### config.mk
export PLATFORM = asap7
export DESIGN_NAME = bidir_bus_port_ctrl_flat
export DESIGN_NICKNAME = d
export VERILOG_FILES = /design/src/rtl/bidir_bus_port_ctrl_if.sv /design/src/rtl/bidir_bus_port_ctrl.sv /design/src/flat_wrapper.sv
export SDC_FILE = /design/constraint.sdc
export NUM_CORES = 1
export LEC_CHECK = 0
export ABC_AREA = 1
export BUFFER_PORTS_ARGS = -buffer_cell BUFx2_ASAP7_75t_R
export CORE_MARGIN = 1
export CORE_UTILIZATION = 53
export CORNER = WC
export DETAILED_ROUTE_END_ITERATION = 6
export PLACE_DENSITY_LB_ADDON = 0.08
export SLEW_MARGIN = 20
export SYNTH_ARGS = -nofsm -noshare
export SYNTH_HDL_FRONTEND = slang
export SYNTH_SLANG_ARGS = --single-unit
### constraint.sdc
# times in ps, capacitances in fF
create_clock -name clk -period 390 [get_ports clk]
set_clock_uncertainty 5 [all_clocks]
set_input_delay 39 -clock clk [delete_from_list [all_inputs] [get_ports clk]]
set_output_delay 39 -clock clk [all_outputs]
set_load 0.5 [all_outputs]
### src/rtl/bidir_bus_port_ctrl_if.sv
// Request-side and pad-side signals of the half-duplex bus port controller.
// The slave modport is the controller; master is the requester plus pad ring.
interface bidir_bus_port_ctrl_if #(
   parameter int unsigned WIDTH = 8
);
   logic             wr_req;
   logic [WIDTH-1:0] wr_data;
   logic             rd_req;
   logic [WIDTH-1:0] rd_data;
   logic             rd_valid;
   logic             busy;
   logic [WIDTH-1:0] pad_o;
   logic             pad_t;
   logic [WIDTH-1:0] pad_i;
   logic             pad_we_n;
   logic             pad_re_n;

   modport slave (
      input  wr_req, wr_data, rd_req, pad_i,
      output rd_data, rd_valid, busy, pad_o, pad_t, pad_we_n, pad_re_n
   );

   modport master (
      output wr_req, wr_data, rd_req, pad_i,
      input  rd_data, rd_valid, busy, pad_o, pad_t, pad_we_n, pad_re_n
   );
endinterface

### src/rtl/bidir_bus_port_ctrl.sv
// Half-duplex tri-state bus controller: write/read strobes with guaranteed
// released-bus turnaround between transfers. All outputs registered.
module bidir_bus_port_ctrl #(
   parameter int unsigned WIDTH       = 8,
   parameter int unsigned TURN_CYCLES = 2,
   parameter int unsigned RD_WAIT     = 2
) (
   input  logic                     clk,
   input  logic                     reset,
   bidir_bus_port_ctrl_if.slave     bus
);
   localparam int unsigned CNT_W = 4;

   typedef enum logic [2:0] {
      IDLE    = 3'd0,
      WSETUP  = 3'd1,
      WSTROBE = 3'd2,
      WHOLD   = 3'd3,
      RSTROBE = 3'd4,
      TURN    = 3'd5
   } state_t;

   state_t           state_q, state_d;
   logic [CNT_W-1:0] cnt_q, cnt_d;
   logic [WIDTH-1:0] pad_o_d, rd_data_d;
   logic             rd_valid_d, pad_t_d, we_n_d, re_n_d, busy_d;

   // Next state plus next registered outputs, decoded from the state being entered
   always_comb begin
      state_d    = state_q;
      cnt_d      = cnt_q;
      pad_o_d    = bus.pad_o;
      rd_data_d  = bus.rd_data;
      rd_valid_d = 1'b0;

      case (state_q)
         IDLE: begin
            if (bus.wr_req) begin
               state_d = WSETUP;
               pad_o_d = bus.wr_data;
            end else if (bus.rd_req) begin
               state_d = RSTROBE;
               cnt_d   = CNT_W'(RD_WAIT - 1);
            end
         end
         WSETUP:  state_d = WSTROBE;
         WSTROBE: state_d = WHOLD;
         WHOLD: begin
            state_d = TURN;
            cnt_d   = CNT_W'(TURN_CYCLES - 1);
         end
         RSTROBE: begin
            if (cnt_q == '0) begin
               state_d    = TURN;
               cnt_d      = CNT_W'(TURN_CYCLES - 1);
               rd_data_d  = bus.pad_i;
               rd_valid_d = 1'b1;
            end else begin
               cnt_d = cnt_q - CNT_W'(1);
            end
         end
         TURN: begin
            if (cnt_q == '0) state_d = IDLE;
            else             cnt_d   = cnt_q - CNT_W'(1);
         end
         default: state_d = IDLE;
      endcase

      // FPGA drives only in the three write states, so it can never overlap a read strobe
      pad_t_d = !(state_d == WSETUP || state_d == WSTROBE || state_d == WHOLD);
      we_n_d  = (state_d != WSTROBE);
      re_n_d  = (state_d != RSTROBE);
      busy_d  = (state_d != IDLE);
   end

   always_ff @(posedge clk) begin
      if (reset) begin
         state_q      <= IDLE;
         cnt_q        <= '0;
         bus.pad_o    <= '0;
         bus.pad_t    <= 1'b1;
         bus.pad_we_n <= 1'b1;
         bus.pad_re_n <= 1'b1;
         bus.busy     <= 1'b0;
         bus.rd_valid <= 1'b0;
         bus.rd_data  <= '0;
      end else begin
         state_q      <= state_d;
         cnt_q        <= cnt_d;
         bus.pad_o    <= pad_o_d;
         bus.pad_t    <= pad_t_d;
         bus.pad_we_n <= we_n_d;
         bus.pad_re_n <= re_n_d;
         bus.busy     <= busy_d;
         bus.rd_valid <= rd_valid_d;
         bus.rd_data  <= rd_data_d;
      end
   end
endmodule

### src/flat_wrapper.sv
// flat-port wrapper written by rule: the top's interface ports become plain ports
module bidir_bus_port_ctrl_flat 
#(
   parameter int unsigned WIDTH       = 8,
   parameter int unsigned TURN_CYCLES = 2,
   parameter int unsigned RD_WAIT     = 2
)
  (clk, reset, bus_wr_req, bus_wr_data, bus_rd_req, bus_pad_i, bus_rd_data, bus_rd_valid, bus_busy, bus_pad_o, bus_pad_t, bus_pad_we_n, bus_pad_re_n);
  bidir_bus_port_ctrl_if #(.WIDTH(WIDTH)) bus_i ();
  input  logic clk;
  input  logic reset;
  input wire logic [$bits(bus_i.wr_req)-1:0] bus_wr_req;
  input wire logic [$bits(bus_i.wr_data)-1:0] bus_wr_data;
  input wire logic [$bits(bus_i.rd_req)-1:0] bus_rd_req;
  input wire logic [$bits(bus_i.pad_i)-1:0] bus_pad_i;
  output wire logic [$bits(bus_i.rd_data)-1:0] bus_rd_data;
  output wire logic [$bits(bus_i.rd_valid)-1:0] bus_rd_valid;
  output wire logic [$bits(bus_i.busy)-1:0] bus_busy;
  output wire logic [$bits(bus_i.pad_o)-1:0] bus_pad_o;
  output wire logic [$bits(bus_i.pad_t)-1:0] bus_pad_t;
  output wire logic [$bits(bus_i.pad_we_n)-1:0] bus_pad_we_n;
  output wire logic [$bits(bus_i.pad_re_n)-1:0] bus_pad_re_n;
  assign bus_i.wr_req = bus_wr_req;
  assign bus_i.wr_data = bus_wr_data;
  assign bus_i.rd_req = bus_rd_req;
  assign bus_i.pad_i = bus_pad_i;
  assign bus_rd_data = bus_i.rd_data;
  assign bus_rd_valid = bus_i.rd_valid;
  assign bus_busy = bus_i.busy;
  assign bus_pad_o = bus_i.pad_o;
  assign bus_pad_t = bus_i.pad_t;
  assign bus_pad_we_n = bus_i.pad_we_n;
  assign bus_pad_re_n = bus_i.pad_re_n;
  bidir_bus_port_ctrl #(.WIDTH(WIDTH), .TURN_CYCLES(TURN_CYCLES), .RD_WAIT(RD_WAIT)) u_core (.clk(clk), .reset(reset), .bus(bus_i));
endmodule
==> results of run 1 <==
[per-layer routing]
metal,vias up,share of wire
M7,-,0
M1,635,-
M3,72,0.53
M6,0,0
M5,0,0.038
M2,752,0.35
M4,27,0.074
[state kept, by name (all words and copies together), names as in the netlist]
name / count
u_core.bus.busy: 1
u_core.bus.pad_o: 8
u_core.bus.pad_re_n: 1
u_core.bus.pad_t: 1
u_core.bus.pad_we_n: 1
u_core.bus.rd_data: 8
u_core.bus.rd_valid: 1
u_core.cnt_q: 4
u_core.state_q: 3
[power groups by stage]
stage	logic [uW]	clock network (uW)	registers (uW)
2_1_floorplan	84.3	0	100
3_5_place_dp	98.6	0	104
6_report	102	27.7	100
5_1_grt	108	29.8	101
4_1_cts	101	28.2	101
3_3_place_gp	96.8	0	103
[synth_stat cells]
master,count,area (um2)
INVx1,31,1.36
DFFHQNx1,28,8.16
AOI21x1,22,2.57
OAI21x1,17,1.98
NAND2x1,11,0.962
NOR2x1,10,0.875
NAND2x2,7,1.02
NAND3x1,6,0.962
BUFx6f,4,0.583
AND2x2,3,0.262
INVx2,3,0.175
NOR2x2,3,0.437
OA21x2,3,0.306
BUFx12f,2,0.525
NOR3x1,2,0.321
XOR2x2,2,0.321
AND2x4,1,0.146
AND3x1,1,0.0875
BUFx2,1,0.0729
INVx3,1,0.0729
NAND3x2,1,0.292
NOR3x2,1,0.292
OR3x1,1,0.0875
OR4x2,1,0.117
[repair_timing]
action | CTS | global route
setup endpoints to repair | 0 | 2
hold endpoints to repair | 16 | 6
setup buffers | 0 | 2
hold buffers | 16 | 6
[placed cells by master, fill, tap and decap left out]
cell type and count:
AND2x4 1, AND2x2 3, OAI21x1 17, NOR2x2 3, NOR3x2 1, NAND3x1 6
OR3x1 1, BUFx6f 2, NOR2x1 10, BUFx2 73, INVx3 2, NAND2x1 11
AND3x1 1, XOR2x2 2, OA21x2 3, NAND3x2 1, NAND2x2 7, INVx2 3
OR4x2 1, NOR3x1 2, DFFHQNx1 28, INVx1 31, AOI21x1 22
[worst max path at each step]
stage / startpoint / depth (start not counted) / slack [ps] / end
6_report: u_core.state_q[1]$_SDFF_PP0_ / 6 / 14 / u_core.bus.pad_t$_SDFF_PP1_
5_1_grt: u_core.cnt_q[0]$_SDFFE_PP0P_ / 6 / 4 / u_core.bus.rd_data[1]$_SDFFE_PP0P_
4_1_cts: u_core.state_q[1]$_SDFF_PP0_ / 6 / 9 / u_core.bus.pad_t$_SDFF_PP1_
3_5_place_dp: u_core.state_q[0]$_SDFF_PP0_ / 6 / 20 / u_core.bus.pad_o[3]$_SDFFE_PP0P_
3_3_place_gp: u_core.state_q[1]$_SDFF_PP0_ / 6 / 30 / u_core.bus.pad_t$_SDFF_PP1_
2_1_floorplan: u_core.cnt_q[0]$_SDFFE_PP0P_ / 7 / 30 / u_core.bus.pad_t$_SDFF_PP1_
[worst register-to-register path, delay by kind of cell, from the launching register on]
kind	cells	stage delay, ps
AND/OR/NAND/NOR	6	221
flip-flops	1	129
[cell families (layout without fill, tap and decap cells)]
logic type             after synthesis  count (layout)
buffers and inverters               42             111
AO/OA/AOI/OAI                       42              42
flip-flops                          28              28
XOR/XNOR                             2               2
AND/OR/NAND/NOR                     48              48
[area by class of cell]
| type | instances | share of cell area |
|---|---|---|
| multi-input combinational | 92 | 0.397 |
| sequential | 28 | 0.293 |
| timing repair buffer | 72 | 0.194 |
| inverter | 35 | 0.0576 |
| tap | 46 | 0.0482 |
| clock buffer | 3 | 0.00786 |
| clock inverter | 1 | 0.00262 |
[per-stage QoR]
step	std cells	power (uW)	cell area, um2
CTS	269	230	27.3
finish	277	230	27.8
global route	277	239	27.8
global placement	249	200	25.8
detailed placement	249	202	25.8
floorplan	162	185	22.0
==> results_dict.tcl, run 1 <==
set metrics [dict create \
    crit_type "reg -> reg" \
    std_cell_rows 23 \
    boundaryPins 41 \
    worst_slew_pin_slew_ps 156 \
    multi_input_comb_area_um2 11.0 \
    use_m3 0.161 \
    dr_total_vias 1486 \
    grt_pass1_wl_um 631 \
    synth_comb_area_leader "simple AND/OR/NAND/NOR gates" \
    rr_startpoint "u_core.state_q[1]$_SDFF_PP0_" \
    vdd_drop_max_mv 2.98 \
    synth_xor_xnor_area_share 0.0146 \
    synth_cell_type_count 24 \
    fmax_ghz 2.66 \
    final_util 0.703 \
    busiest_layer "M3" \
    p_comb_frac 0.444 \
    powerDensity_mw_per_mm2 8270 \
    clockBufferDepth 2 \
    synthSimpleGateAreaFrac 0.267 \
    p_leak_uw 0.326 \
    path_clk_slew_ps 75 \
    critical_path.max_fanout 6 \
    setup_ws_ps 14.1 \
    ys_ff_latch 28 \
    crit_family "simple AND/OR/NAND/NOR gates" \
    synth_cells 162 \
    preCtsSetupSlack_ps 20.0 \
    reg2reg_to "u_core.bus.pad_t$_SDFF_PP1_" \
    drt-vias-per-instance 5.36 \
    routed-wl-m3_um 192 \
    whs_path_depth 4 \
    clkPwrFrac 0.120 \
    grtUsagem2 0.127 \
    cp_slowest_cell "DFFHQNx1" \
    synthesis.area_um2 22.0 \
    start_util 0.556 \
    status "complete, no violations" \
    die_area_um2 71.2 \
    sw_frac_of_total 0.380 \
    ant_nets 0 \
    cts-root-buf "BUFx2" \
    wl_m2_um 129 \
    cts_buffers 3 \
    num_antenna_cells 0 \
    syn_nets 182 \
    drt_iter0_drc 14 \
    core_area_um2 39.6 \
    p_int_uw 142 \
    min_from "bus_wr_data[2]" \
    critPathLaunchType "flop" \
    final_layout_size_suffix_gt1_frac 0.442 \
    grt.total_usage 0.0701 \
    dr_wl_m4_um 27 \
    cp.arrival_ps 428 \
    rsz0062_at_grt "no" \
    cts-resized-gates 0 \
    cts.sinks 28 \
    syn_avg_cell_area_um2 0.136 \
    synth_fa_ha_area_frac 0 \
    grt_util_m4 0.0282 \
    setup_violations 0 \
    dp_hpwl_um 295 \
    grt_max_degree 18 \
    synthToLayoutAreaGrowth_pct 26.6 \
    clk_latency_ps 78 \
    path_cells "NAND2x2, NOR2x2, NOR2x1, NAND3x2, NOR2x1, NAND2x2" \
    hold_ws_ps 1.75 \
    avgRoutedWirePerCell_um 1.31 \
    yosysSeqAreaShare 0.371 \
    yosys_warnings 1 \
    switching_power_uw 87.5 \
    rr_worst_depth 6 \
    htree_levels 1 \
    cts_tree "done" \
    finalMaxSlewViolations 0 \
    regArea_um2 8.16 \
    period_share 0.964 \
    synth-compound-area-share 0.221 \
    relSlewSlack 0.513 \
    maxCapViolations 0 \
    wirelength_um 364 \
    num-fill-cells 202 \
    r2r_slack_ps 14 \
    hold_viol_final 0 \
    gp_congestion 0.506 \
    die_h_um 8.44 \
    grt_remaining_overflow 0 \
    fin_nets 252 \
    detail_route.first_pass.iterations 3 \
    drc 0 \
    crit_buf_inv 0 \
    crit_required_ps 443 \
    numPortBuffers 40 \
    cp-end-kind "flop" \
    fp.dieW_um 8.44 \
    fin_tns_setup_ps 0 \
    min_path_type "in -> reg" \
    fin_crit_ps 376 \
    slowest_delay_ps 129 \
    min_to "u_core.bus.pad_o[2]$_SDFFE_PP0P_" \
    grt_pass1_vias 1589 \
    p_seq_frac 0.436 \
]
Note: power is estimated with default switching activity, not from simulation.
==> run 2, diff against run 1 <==
--- a/config.mk
+++ b/config.mk
@@ -7,10 +7,12 @@
 export LEC_CHECK = 0
 export ABC_AREA = 1
 export BUFFER_PORTS_ARGS = -buffer_cell BUFx2_ASAP7_75t_R
+export CORE_ASPECT_RATIO = 0.75
 export CORE_MARGIN = 1
 export CORE_UTILIZATION = 53
 export CORNER = WC
 export DETAILED_ROUTE_END_ITERATION = 6
+export MAX_ROUTING_LAYER = M5
 export PLACE_DENSITY_LB_ADDON = 0.08
 export SLEW_MARGIN = 20
 export SYNTH_ARGS = -nofsm -noshare
==> run 2 against run 1 <==
  * Cell count decreased by 1.4%
  * Clock power about the same
  * Via count hardly changed
  * Combinational power about the same
  * Hold slack gained 1.7 ps
==> results_dict.tcl, run 2 (synthesis results as in run 1) <==
set metrics [dict create \
    die_h_um 7.58 \
    htree_levels 1 \
    hold_viol_final 0 \
    wirelength_um 362 \
    grt_pass1_vias 1497 \
    reg2reg_to "u_core.bus.rd_data[2]$_SDFFE_PP0P_" \
    top_regs "u_core.bus.pad_o (8), u_core.bus.rd_data (8), u_core.cnt_q (4)" \
    setup_ws_ps 14.7 \
    num-fill-cells 192 \
    maxCapViolations 0 \
    preCtsSetupSlack_ps 18.5 \
    rr_worst_depth 6 \
    min_to "u_core.bus.rd_data[6]$_SDFFE_PP0P_" \
    cts_buffers 3 \
    dr_wl_m4_um 25 \
    cts-root-buf "BUFx2" \
    fin_tns_setup_ps 0 \
    routed-wl-m3_um 168 \
    critPathLaunchType "flop" \
    multi_input_comb_area_um2 11.0 \
    fmax_ghz 2.66 \
    period_share 0.962 \
    wl_m2_um 152 \
    rr_startpoint "u_core.cnt_q[0]$_SDFFE_PP0P_" \
    avgRoutedWirePerCell_um 1.33 \
    crit_required_ps 443 \
    vdd_drop_max_mv 2.87 \
    ant_nets 0 \
    final_layout_size_suffix_gt1_frac 0.455 \
    clk_latency_ps 79 \
    min_from "bus_pad_i[6]" \
    start_util 0.550 \
    dr_total_vias 1487 \
    cp-end-kind "flop" \
    final_util 0.697 \
    numPortBuffers 40 \
    cts_tree "done" \
    r2r_slack_ps 15 \
    finalMaxSlewViolations 0 \
    status "complete, no violations" \
    worst_slew_pin_slew_ps 163 \
    dp_hpwl_um 279 \
    whs_path_depth 4 \
    die_area_um2 71.5 \
    num_antenna_cells 0 \
    cts.sinks 28 \
    path_clk_slew_ps 72 \
    clockBufferDepth 2 \
    fp.dieW_um 9.44 \
    regArea_um2 8.19 \
    drt_iter0_drc 13 \
    drc 0 \
    fin_crit_ps 375 \
    grt_remaining_overflow 0 \
    detail_route.first_pass.iterations 3 \
    final_cell_mix "BUFx2 (75), INVx1 (31), DFFHQNx1 (26)" \
    relSlewSlack 0.489 \
    crit_type "reg -> reg" \
    min_path_type "in -> reg" \
    setup_violations 0 \
    gp_congestion 0.570 \
    cp.arrival_ps 428 \
    p_leak_uw 0.328 \
    synthToLayoutAreaGrowth_pct 26.6 \
    critical_path.max_fanout 17 \
    drt-vias-per-instance 5.45 \
    fin_nets 254 \
    core_area_um2 39.9 \
    powerDensity_mw_per_mm2 8220 \
    grt.total_usage 0.0865 \
    rsz0062_at_grt "no" \
    std_cell_rows 20 \
    boundaryPins 41 \
    power_uw 229 \
    grt_max_degree 18 \
    top_layer "M5" \
    layout_commonest_cell "BUFx2" \
    grt_pass1_wl_um 621 \
]
run 2: changes by cell type in the layout (fill, tap and decap cells not counted):
| cell | before | now |
|---|---|---|
| BUFx2 | 73 | 75 |
| DFFHQNx1 | 28 | 26 |
| DFFHQNx2 | 0 | 2 |
run 2: worst max-delay path, cell delays in order (launching register included):
cell	delay, ps
DFFHQNx1	119
NAND2x1	58
NOR2x2	43
NAND2x2	32
BUFx6f	46
OAI21x1	23
AOI21x1	25
run 2: layer usage:
metal  vias to the layer above  track usage
M5                           0       0.0150
M2                         768        0.153
M3                          56        0.129
M4                          24       0.0265
M6                           0            -
M1                         639            -
M7                           -            -
run 2: worst max-delay path by stage:
stage | endpoint | start | cells past startpoint | slack [ps]
global route | u_core.bus.pad_t$_SDFF_PP1_ | u_core.state_q[1]$_SDFF_PP0_ | 6 | 4
floorplan | u_core.bus.pad_t$_SDFF_PP1_ | u_core.cnt_q[0]$_SDFFE_PP0P_ | 7 | 30
global placement | u_core.bus.pad_t$_SDFF_PP1_ | u_core.state_q[2]$_SDFF_PP0_ | 6 | 23
detailed placement | u_core.bus.pad_re_n$_SDFF_PP1_ | u_core.state_q[0]$_SDFF_PP0_ | 6 | 19
CTS | u_core.bus.pad_re_n$_SDFF_PP1_ | u_core.state_q[0]$_SDFF_PP0_ | 6 | 7
finish | u_core.bus.rd_data[2]$_SDFFE_PP0P_ | u_core.cnt_q[0]$_SDFFE_PP0P_ | 6 | 15
run 2: power breakdown:
part           internal (uW)  switching (uW)  total, uW
registers               90.0            11.7        102
clock network           7.24            20.2       27.5
logic                   44.4            54.9       99.6
total                    142            86.9        229
run 2: timing repair:
action / in CTS / in global routing
resized for setup: 0 / 2
endpoints found under the setup margin: 0 / 8
hold buffers: 20 / 7
endpoints found under the hold margin: 16 / 7
setup buffers: 0 / 0
run 2: metrics by stage:
| step | cells | instance area (um2) | hold WS, ps |
|---|---|---|---|
| 2_1_floorplan | 162 | 22.0 | 42.7 |
| 3_3_place_gp | 242 | 25.5 | 72.6 |
| 3_5_place_dp | 242 | 25.5 | 73.8 |
| 4_1_cts | 266 | 27.3 | 0.0490 |
| 5_1_grt | 273 | 27.8 | 0.212 |
| 6_report | 273 | 27.8 | 3.40 |
run 2: final cells by class:
type	instances	area share
multi-input combinational	92	0.397
sequential	28	0.294
timing repair buffer	74	0.199
inverter	35	0.0576
tap	40	0.0419
clock buffer	3	0.00786
clock inverter	1	0.00262
==> run 3, diff against run 2 <==
--- a/config.mk
+++ b/config.mk
@@ -9,7 +9,7 @@
 export BUFFER_PORTS_ARGS = -buffer_cell BUFx2_ASAP7_75t_R
 export CORE_ASPECT_RATIO = 0.75
 export CORE_MARGIN = 1
-export CORE_UTILIZATION = 53
+export CORE_UTILIZATION = 25
 export CORNER = WC
 export DETAILED_ROUTE_END_ITERATION = 6
 export MAX_ROUTING_LAYER = M5
==> run 3 against run 2 <==
  * Sequential cell count unchanged
  * Hold slack improved by 0.40 ps
  * Non-clock buffer count decreased by 8
  * Setup slack improved by 7.9 ps
  * Wire length increased by 7.7%
  * Die area increased by 82%
  * Cell count increased by 3.7%
  * Core utilization decreased by 37 points
  * Register-to-register slack improved by 8 ps
  * Global-route usage decreased by 3.5 points
  * Largest cell class unchanged
  * Largest power group unchanged
==> results_dict.tcl, run 3 (synthesis results as in run 1) <==
set metrics [dict create \
    status "complete, no violations" \
    setup_violations 0 \
    drt_iter0_drc 29 \
    p_leak_uw 0.322 \
    dp_hpwl_um 317 \
    maxCapViolations 0 \
    setup_ws_ps 22.6 \
    fin_nets 246 \
    crit_buf_inv 2 \
    critical_path.max_fanout 5 \
    grt_pass1_vias 1507 \
    die_h_um 10.1 \
    grt_remaining_overflow 0 \
    cp.arrival_ps 421 \
    num_antenna_cells 0 \
    path_clk_slew_ps 46 \
    htree_levels 1 \
    wirelength_um 390 \
    grt.total_usage 0.0517 \
    hold_viol_final 0 \
    cp-end-kind "flop" \
    crit_required_ps 444 \
    cp-endpoint "u_core.cnt_q[3]$_SDFFE_PP0P_" \
    cp_slowest_cell "DFFHQNx1" \
    post-cts-setup-buffer-count 0 \
    cts.sinks 28 \
    cp_num_cells 7 \
    vdd_drop_max_mv 3.15 \
    top_regs "u_core.bus.pad_o (8), u_core.bus.rd_data (8), u_core.cnt_q (4)" \
    final_cell_mix "BUFx2 (63), INVx1 (31), DFFHQNx1 (28)" \
    path_cells "BUFx2, INVx1, NAND3x1, NOR2x1, NOR2x1, NAND3x1, AOI21x1" \
    layout_commonest_cell "BUFx2" \
    fin_tns_setup_ps 0 \
    die_area_um2 130 \
    clk_latency_ps 80 \
    start_util 0.260 \
    numPortBuffers 40 \
    rr_worst_depth 7 \
    relSlewSlack 0.671 \
    slowest_delay_ps 109 \
    fp.dieW_um 12.8 \
    r2r_slack_ps 23 \
    rr_startpoint "u_core.state_q[0]$_SDFF_PP0_" \
    synthToLayoutAreaGrowth_pct 26.7 \
    reg2reg_to "u_core.cnt_q[3]$_SDFFE_PP0P_" \
    fin_crit_ps 367 \
    clockBufferDepth 2 \
    rsz0062_at_grt "no" \
    powerDensity_mw_per_mm2 8350 \
    drt-vias-per-instance 4.99 \
    crit_family "simple AND/OR/NAND/NOR gates" \
    gp_congestion 0.562 \
    grt_pass1_wl_um 652 \
    ant_nets 0 \
    avgRoutedWirePerCell_um 1.38 \
    cts_buffers 3 \
    preCtsSetupSlack_ps 26.5 \
    routed-wl-m3_um 169 \
    detail_route.first_pass.iterations 2 \
    dr_wl_m4_um 31 \
    fmax_ghz 2.72 \
    boundaryPins 41 \
    cts_tree "done" \
    crit_type "reg -> reg" \
    crit_start "u_core.state_q[0]$_SDFF_PP0_" \
    finalMaxSlewViolations 0 \
    std_cell_rows 29 \
    dr_total_vias 1413 \
    wl_m2_um 164 \
    final_layout_size_suffix_gt1_frac 0.427 \
    min_path_type "in -> reg" \
    grt_max_degree 18 \
    worst_slew_pin_slew_ps 105 \
    core_area_um2 84.6 \
    critPathLaunchType "flop" \
    drc 0 \
    period_share 0.942 \
    cts-root-buf "BUFx4" \
]
## run 3: cell count changes in the layout (fill, tap and decap cells not counted), sizes merged
cell,before,now
BUF,77,69
## run 3: worst reg2reg max path, stage by stage, from the launching register on
cell	delay [ps]
DFFHQNx1	109
BUFx2	57
INVx1	23
NAND3x1	32
NOR2x1	25
NOR2x1	47
NAND3x1	27
AOI21x1	20
## run 3: worst min path at each step
| stage | startpoint | endpoint | slack, ps | depth (start not counted) |
|---|---|---|---|---|
| after detailed placement | bus_wr_data[6] | u_core.bus.pad_o[6]$_SDFFE_PP0P_ | 73 | 3 |
| after CTS | bus_wr_data[6] | u_core.bus.pad_o[6]$_SDFFE_PP0P_ | 2 | 4 |
| after global placement | bus_wr_data[4] | u_core.bus.pad_o[4]$_SDFFE_PP0P_ | 72 | 3 |
| after global routing | bus_wr_data[6] | u_core.bus.pad_o[6]$_SDFFE_PP0P_ | 3 | 4 |
| after floorplan | bus_wr_data[7] | u_core.bus.pad_o[7]$_SDFFE_PP0P_ | 43 | 2 |
| final | bus_wr_data[6] | u_core.bus.pad_o[6]$_SDFFE_PP0P_ | 4 | 4 |
## run 3: layout make-up
type                       instances  area (um2)
multi-input combinational         92        11.0
tap                               58        1.69
clock inverter                     1      0.0729
clock buffer                       3       0.306
inverter                          35        1.60
timing repair buffer              66        4.97
fill                             403        56.7
sequential                        28        8.16
## run 3: per-layer routing
| metal | share of wire | track usage |
|---|---|---|
| M6 | 0 | - |
| M7 | 0 | - |
| M3 | 0.43 | 0.0737 |
| M2 | 0.42 | 0.0842 |
| M4 | 0.079 | 0.0157 |
| M5 | 0.064 | 0.0217 |
## run 3: report_power, final
part | internal [uW] | leakage (uW) | switching [uW]
clock network | 11.9 | 0.00601 | 21.0
registers | 89.5 | 0.0772 | 10.6
logic | 43.4 | 0.239 | 55.9
total | 145 | 0.322 | 87.5
## run 3: what timing repair did
action / in CTS / in global routing
hold buffers: 17 / 0
resized for setup: 0 / 0
hold endpoints to repair: 19 / 0
## run 3: metrics by stage
| stage | hold WS, ps | area [um2] | std cells | util | power [uW] |
|---|---|---|---|---|---|
| 2_1_floorplan | 42.7 | 22.0 | 162 | - | 185 |
| 3_3_place_gp | 71.9 | 26.2 | 262 | 0.310 | 201 |
| 3_5_place_dp | 72.6 | 26.2 | 262 | 0.310 | 202 |
| 4_1_cts | 1.78 | 27.8 | 283 | 0.329 | 236 |
| 5_1_grt | 2.68 | 27.8 | 283 | 0.329 | 243 |
| 6_report | 3.80 | 27.8 | 283 | 0.329 | 233 |
